`src/rtl/alarm_controller.sv`:
```
// rtl/alarm_controller.sv - anti-theft sequencer driving the shared countdown timer
module alarm_controller #(
  parameter logic [3:0] T_ARM_DELAY_DEF = 4'd6,
  parameter logic [3:0] T_DRIVER_DEF    = 4'd8,
  parameter logic [3:0] T_PASSENGER_DEF = 4'd15,
  parameter logic [3:0] T_ALARM_ON_DEF  = 4'd10
) (
  input  logic       clk,
  input  logic       reset,
  input  logic       ignition,
  input  logic       driver_door,
  input  logic       passenger_door,
  input  logic       reprogram,
  input  logic [1:0] time_param_sel,
  input  logic [3:0] time_value,
  input  logic       one_hz_enable,
  input  logic       expired,
  output logic       start_timer,
  output logic [3:0] value,
  output logic       siren,
  output logic       status_led,
  output logic [2:0] fsm_state
);

  typedef enum logic [2:0] {
    ARMED      = 3'd0,
    TRIGGERED  = 3'd1,
    SOUND      = 3'd2,
    DISARMED   = 3'd3,
    WAIT_OPEN  = 3'd4,
    WAIT_CLOSE = 3'd5,
    ARM_DELAY  = 3'd6
  } state_t;

  state_t     state, state_next;
  logic [3:0] param [4];
  logic       start_d;
  logic       start_next;
  logic [3:0] value_next;
  logic       led_next;
  logic       any_door;
  logic       exp_ok;

  assign any_door  = driver_door | passenger_door;
  // An expiry seen while the start pulse is out or just after belongs to the previous run.
  assign exp_ok    = expired & ~start_timer & ~start_d;
  assign fsm_state = state;

  always_comb begin
    state_next = state;
    start_next = 1'b0;
    value_next = value;
    if (reprogram) begin
      state_next = ARMED;
    end else if (ignition) begin
      state_next = DISARMED;
    end else begin
      case (state)
        ARMED: begin
          if (driver_door) begin
            state_next = TRIGGERED;
            start_next = 1'b1;
            value_next = param[1];
          end else if (passenger_door) begin
            state_next = TRIGGERED;
            start_next = 1'b1;
            value_next = param[2];
          end
        end
        TRIGGERED: begin
          if (exp_ok) begin
            state_next = SOUND;
            start_next = 1'b1;
            value_next = param[3];
          end
        end
        SOUND: begin
          if (exp_ok) begin
            if (any_door) begin
              start_next = 1'b1;
              value_next = param[3];
            end else begin
              state_next = ARMED;
            end
          end
        end
        DISARMED:  state_next = WAIT_OPEN;
        WAIT_OPEN: if (driver_door) state_next = WAIT_CLOSE;
        WAIT_CLOSE: begin
          if (!any_door) begin
            state_next = ARM_DELAY;
            start_next = 1'b1;
            value_next = param[0];
          end
        end
        ARM_DELAY: begin
          if (any_door)    state_next = WAIT_CLOSE;
          else if (exp_ok) state_next = ARMED;
        end
        default: state_next = ARMED;
      endcase
    end

    case (state_next)
      TRIGGERED, SOUND: led_next = 1'b1;
      ARMED:            led_next = (state == ARMED) ? (status_led ^ one_hz_enable) : 1'b0;
      default:          led_next = 1'b0;
    endcase
  end

  always_ff @(posedge clk or posedge reset) begin
    if (reset) begin
      state       <= ARMED;
      param[0]    <= T_ARM_DELAY_DEF;
      param[1]    <= T_DRIVER_DEF;
      param[2]    <= T_PASSENGER_DEF;
      param[3]    <= T_ALARM_ON_DEF;
      start_timer <= 1'b0;
      start_d     <= 1'b0;
      value       <= 4'd0;
      siren       <= 1'b0;
      status_led  <= 1'b0;
    end else begin
      state       <= state_next;
      if (reprogram) param[time_param_sel] <= time_value;
      start_timer <= start_next;
      start_d     <= start_timer;
      value       <= value_next;
      siren       <= (state_next == SOUND);
      status_led  <= led_next;
    end
  end

endmodule

```
`config.mk`:
```
export PLATFORM = asap7
export DESIGN_NAME = alarm_controller
export DESIGN_NICKNAME = d
export VERILOG_FILES = /design/src/rtl/alarm_controller.sv
export SDC_FILE = /design/constraint.sdc
export NUM_CORES = 1
export LEC_CHECK = 0
export ABC_CLOCK_PERIOD_IN_PS = 340
export BUFFER_PORTS_ARGS = -buffer_cell BUFx2_ASAP7_75t_R
export CAP_MARGIN = 20
export CELL_PAD_IN_SITES_DETAIL_PLACEMENT = 2
export CELL_PAD_IN_SITES_GLOBAL_PLACEMENT = 2
export CORE_UTILIZATION = 34
export CORNER = WC
export DETAILED_ROUTE_END_ITERATION = 10
export GPL_TIMING_DRIVEN = 0
export PLACE_DENSITY = 0.77
export SLEW_MARGIN = 20
export SYNTH_ARGS = -nofsm -noshare
export SYNTH_HDL_FRONTEND = slang
export SYNTH_SLANG_ARGS = --single-unit
```
`constraint.sdc`:
```
# times in ps, capacitances in fF
create_clock -name clk -period 340 [get_ports clk]
set_input_delay 85 -clock clk [delete_from_list [all_inputs] [get_ports clk]]
set_output_delay 85 -clock clk [all_outputs]
set_load 2 [all_outputs]
```
==> results of run 1 <==
==> placed cells by master, fill, tap and decap left out, types with 5 or more instances in the layout <==
cell,n
OA21x2,21
BUFx2,43
NAND2x1,18
DFFASRHQNx1,27
OR3x1,17
INVx1,14
BUFx3,8
AND2x2,11
AO21x1,12
BUFx6f,5
TIEHIx1,27
==> sequential cells by signal, summed over array words and instances (netlist names) <==
name         flops
fsm_state        3
start_d          1
param           16
value            4
status_led       1
siren            1
start_timer      1
==> area by class of cell <==
| class | instances | area, um2 |
|---|---|---|
| Fill cell | 436 | 33.8 |
| Multi-Input combinational cell | 109 | 10.8 |
| Sequential cell | 27 | 10.2 |
| Timing Repair Buffer | 46 | 3.86 |
| Tap cell | 58 | 1.69 |
| Tie cell | 27 | 1.18 |
| Inverter | 19 | 0.962 |
| Buffer | 7 | 0.612 |
| Clock buffer | 4 | 0.292 |
==> cells by family (layout without fill, tap and decap cells) <==
group	after synthesis	in the layout	synth area share
flops	27	27	0.455
xor+xnor	2	2	0.0143
buf+inv	26	76	0.0635
other cells	1	27	0.00194
compound gates	42	42	0.198
simple gates	65	65	0.267
==> worst max path at each step <==
stage	startpoint	end	slack, ps	cells past startpoint
2_1_floorplan	fsm_state[0]	value[3]	-50	7
3_3_place_gp	driver_door	value[1]	-88	8
3_5_place_dp	driver_door	value[2]	-91	8
4_1_cts	fsm_state[2]	value[2]	-54	7
5_1_grt	fsm_state[0]	fsm_state[0]	-72	3
6_report	fsm_state[0]	status_led	-59	6
==> report_power, final <==
group | switching [uW] | internal [uW] | leakage (uW)
Sequential | 9.67 | 81.2 | 0.0693
Combinational | 35.2 | 44.2 | 0.224
Clock | 21.6 | 9.38 | 0.00377
==> per-layer routing <==
| layer | part of all wire | vias to the layer above |
|---|---|---|
| M1 | - | 673 |
| M2 | 0.39 | 981 |
| M3 | 0.55 | 56 |
| M4 | 0.042 | 16 |
| M5 | 0.025 | 0 |
| M6 | 0 | 0 |
| M7 | 0 | - |
==> what timing repair did <==
| item | 4_1_cts | 5_1_grt |
|---|---|---|
| gates resized for setup | 9 | 5 |
| setup buffers | 15 | 6 |
| cloned | 1 | 0 |
| pin swaps | 5 | 0 |
| endpoints found under the setup margin | 14 | 16 |
==> metrics by stage <==
| step | std cells | total power [uW] |
|---|---|---|
| after floorplan | 189 | 146 |
| after global placement | 270 | 161 |
| after detailed placement | 271 | 163 |
| after CTS | 291 | 199 |
| after global routing | 297 | 209 |
| final | 297 | 202 |
==> impl_results.md, run 1 <==
- Status: finished with violations
- Failing checks: setup timing
- Nets: between 200 and 300
- Number of routed nets with antenna violations: 0
- WP buf/inv: 2
- Largest net degree at the start of global routing: 16
- FF+latch count, synth: 27
- M3 Use GR: 0.149
- 1st-pass router iterations: 4
- Std-Cell Rows: 29
- Die W: about 10 um
- Max cap viols: 0
- CTS Buf Count: 3
- Skew-Pair Late Insertion Delay: between 70 and 80 ps
- Max Fclk: 2.50 GHz
- WHS: around 15 ps
- Setup Crit Path Kind: reg2reg
- Die area: just over 100 um2
- M4 WL post-DR: approximately 22 um
- Dpl ws: -91.0 ps
- Final Max Tran Viols: 0
- R2r setup slk: -59 ps
- Root buffer cell: BUFx2
- Final wirelength: about 520 um
- Top FF cell, synth: DFFASRHQNx1
- DR vias: between 1,500 and 2,000
- CTS tree: built
- CTS clock-pin slew for the worst setup and hold paths: between 60 and 70 ps
- Clk buf depth: 2
- Initial Utilization: 0.355
- GRT Overall Usage: 0.0649
- Top-area cell type share of the netlist area: 0.455
- DPL Wire Length: about 400 um
- Final Hold Violating Endpoints: 0
- Startpoint types: flip-flop
- Crit-path max FO: 4
- Cell area after synthesis: 22.5 um2
- Leakage: roughly 0.30 uW
- CP cell instances: BUFx3 -> OR4x1 -> OA21x2 -> OA222x2 -> INVx2 -> OA31x2
- FF-to-FF End: status_led
- Top-count cell post-synth: DFFASRHQNx1
- Slowest stage delay, CP: 121 ps
- CTS sink cnt: 27
- Fin Setup TNS: -518 ps
- Yosys cell types: 26
- Number of cells produced by synthesis: between 150 and 200
- Synth async-reset ratio: 1.00
- Req. time, crit path: ~400 ps
- Finished Cell Area: about 30 um2
- Global routing usage on M4: 0.0142
- Worst EP arrival: between 400 and 500 ps
- Final Cycle Share: 1.17
- Crit end category: flip-flop
- M2 Use GR: 0.132
- Commonest cells in the synthesized netlist: DFFASRHQNx1, OA21x2, NAND2x1
- Per-cell routed wire length: around 1.8 um
- FF-to-FF path depth: 6
- # setup viols final: 13
- Fin crit period: 399 ps
- M2 wire length: ~200 um
- Ys Warns: 1
- Antenna cells: 0
- Worst-Margin Slew: a little over 100 ps
- Worst Setup Slack, final: -59.2 ps
- Area grow syn2layout: 31.7%
- Worst clock skew: 6.92 ps
- Initial DRC count: 49
- Worst r2r src: fsm_state[0]
- Relative slew slack: 0.685
- Vias in the first global route: roughly 1,800
- Post-CTS Hold Buffers: 0
- Post-synthesis sequential area ratio: 0.455
- Global-route wire length before repair: around 840 um
- M3 wire length: 285 um
- Detailed-route vias per instance: between 5 and 6
- Placed instance area: about 27 um2
- CP top delay family: compound AO/OA/AOI/OAI gates
- Routability cong.: about 0.50
- H-Tree Depth: 1
- IO buf count: 23
- Peak VDD IR: between 1 and 1.5 mV
- Synth top area cells: DFFASRHQNx1, OA21x2, NAND2x1
- Finished Core Util: 0.467
- Fraction of layout cells with a size suffix above 1: 0.444
- GR peak layer: M3
- Avg Cell Area, Syn: about 0.14 um2
- Pwr Density: about 6800 nW/um2
- Gr ovfl total: 0
- IO Count: 24
- Core ar.: 63.4 um2
- Residual DRC: 0
- Min-delay worst type: in2async
- Synth area leader: DFFASRHQNx1
- RSZ-0062 raised after global routing: true
- Die Y: between 10 and 15 um
- CP max-delay cell: DFFASRHQNx1
(Power assumes the default switching activity.)
==> run 2: changes to the inputs <==
CORE_ASPECT_RATIO = 0.8   (was unset)
==> run 2 against run 1 <==
Effect of this change: the flow still finishes with violations (setup timing); critical path depth unchanged; core utilization up 0.55 points; global-route usage is 0.14 points higher; clock skew up 0.91 ps; register-to-register slack better by 3 ps; flip-flop and latch count is the same; cell area increased by 0.98%; sequential share of layout area decreased by 0.34 points; first-iteration DRC count fell by 4.1%.
==> impl_results.md, run 2 (same netlist as run 1, synthesis figures left out) <==
- Worst clock skew: slightly below 8 ps
- Initial DRC count: between 40 and 50
- Finished Cell Area: 29.9 um2
- Fin Setup TNS: -500 ps
- Peak VDD IR: approximately 2 mV
- Global-route wire length before repair: 879 um
- Nets: around 260
- Vias in the first global route: 1,768
- Relative slew slack: 0.701
- CP endpoint: status_led
- DR vias: between 1,500 and 2,000
- Max cap viols: 0
- Max reg flops: 16
- Clock share of power: 0.154
- Net Sw Power: between 70 and 80 uW
- Routability cong.: between 0.5 and 0.6
- Worst Setup Slack, final: -55.9 ps
- M3 wire length: roughly 310 um
- Final Max Tran Viols: 0
- CTS Buf Count: 3
- Placed instance area: around 27 um2
- Per-cell routed wire length: 1.88 um
- CTS clock-pin slew for the worst setup and hold paths: 73 ps
- Switch share: 0.337
- DPL Wire Length: 404 um
- Most frequent cells in the layout: BUFx2, DFFASRHQNx1, TIEHIx1
- 1st-pass router iterations: 2
- Area grow syn2layout: 33.0%
- Initial Utilization: 0.355
- Root buffer cell: BUFx2
- Internal: about 140 uW
- GRT Overall Usage: 0.0664
- # setup viols final: 13
- Req. time, crit path: around 400 ps
- IO buf count: 23
- Status: finished with violations
- Startpoint types: flip-flop
- Crit end category: flip-flop
- Min-delay worst type: in2async
- Std-Cell Rows: 26
- Max Fclk: approximately 2.5 GHz
- CTS sink cnt: 27
- Fraction of layout cells with a size suffix above 1: 0.452
- Sequential share of power: 0.437
- Die Y: slightly above 9 um
- Final Cycle Share: 1.16
- Fin crit period: between 300 and 400 ps
- Antenna cells: 0
- Final wirelength: roughly 550 um
- Crit-path max FO: 3
- Leakage: slightly above 0.3 uW
- CTS tree: built
- Commonest non-fill, non-tap cell in the layout: BUFx2
- H-Tree Depth: 1
- RSZ-0062 raised after global routing: true
- Share of total power in combinational logic: 0.409
- Worst EP arrival: between 400 and 500 ps
- Number of routed nets with antenna violations: 0
- Pwr Density: about 7000 nW/um2
- Detailed-route vias per instance: ~5.8
- Skew-Pair Late Insertion Delay: around 80 ps
- Worst-Margin Slew: approximately 96 ps
- IO Count: 24
- R2r setup slk: -56 ps
- Failing checks: setup timing
- Final Hold Violating Endpoints: 0
- FF-to-FF path depth: 6
- Setup Crit Path Kind: reg2reg
- Largest net degree at the start of global routing: 17
- Core ar.: between 60 and 70 um2
- Gr ovfl total: 0
- FF-to-FF End: status_led
- Die W: roughly 11 um
- M2 wire length: around 210 um
- Finished Core Util: 0.473
- Residual DRC: 0
- Die area: a little over 100 um2
- M4 WL post-DR: 20 um
- Critical Path Source: fsm_state[2]
- Biggest register: param
- Clk buf depth: 2
- Worst r2r src: fsm_state[2]
==> run 2: power groups by stage <==
stage                     Clock [uW]  Combinational, uW  Sequential (uW)
after floorplan                    0               54.2             92.1
after global placement             0               67.9             93.5
after detailed placement           0               70.2             93.9
after CTS                       33.5               78.4             91.5
after global routing            35.7               89.7             92.1
final                           32.1               85.2             91.0
==> run 2: critical path, cell delays in order, from the launching register on <==
cell         delay, ps
DFFASRHQNx1        117
BUFx3               41
OR4x1               65
OA21x2              41
OA222x2             56
INVx2               19
OA31x2              40
==> run 2: cell type report <==
type                       count  area (um2)
sequential                    27        10.2
buffer                         7       0.627
timing repair buffer          48        4.24
tie                           27        1.18
inverter                      19        1.02
fill                         421        33.4
clock inverter                 1      0.0875
multi-input combinational    109        10.8
clock buffer                   3       0.219
tap                           52        1.52
==> run 2: repair_timing <==
| item | 4_1_cts | 5_1_grt |
|---|---|---|
| cloned | 0 | 0 |
| setup buffers | 16 | 7 |
| hold endpoints to repair | 4 | 0 |
| gates resized for setup | 16 | 8 |
| setup endpoints to repair | 15 | 19 |
| hold buffers | 1 | 0 |
| pin swaps | 7 | 3 |
==> run 2: worst min-delay path by stage <==
stage	slack [ps]	end	startpoint
final	23	siren	reset
after global routing	18	siren	reset
after CTS	20	siren	reset
after detailed placement	86	value[0]	value[0]
after global placement	84	value[2]	value[2]
after floorplan	81	value[0]	value[0]
==> run 2: metrics by stage <==
| stage | power [uW] | worst slack [ps] | cells | hold slack [ps] |
|---|---|---|---|---|
| after floorplan | 146 | -50.4 | 189 | 81.0 |
| after global placement | 161 | -93.1 | 264 | 83.9 |
| after CTS | 203 | -54.0 | 287 | 19.8 |
| after detailed placement | 164 | -97.6 | 266 | 85.8 |
| final | 208 | -55.9 | 293 | 23.5 |
| after global routing | 218 | -63.0 | 293 | 18.0 |
==> run 2: routing by layer <==
| layer | up-vias | track usage | part of all wire |
|---|---|---|---|
| M1 | 677 | - | - |
| M2 | 959 | 0.141 | 0.38 |
| M3 | 54 | 0.149 | 0.56 |
| M4 | 15 | 0.0176 | 0.036 |
| M5 | 0 | 0.0102 | 0.018 |
| M6 | 0 | 0 | 0 |
| M7 | - | 0 | 0 |
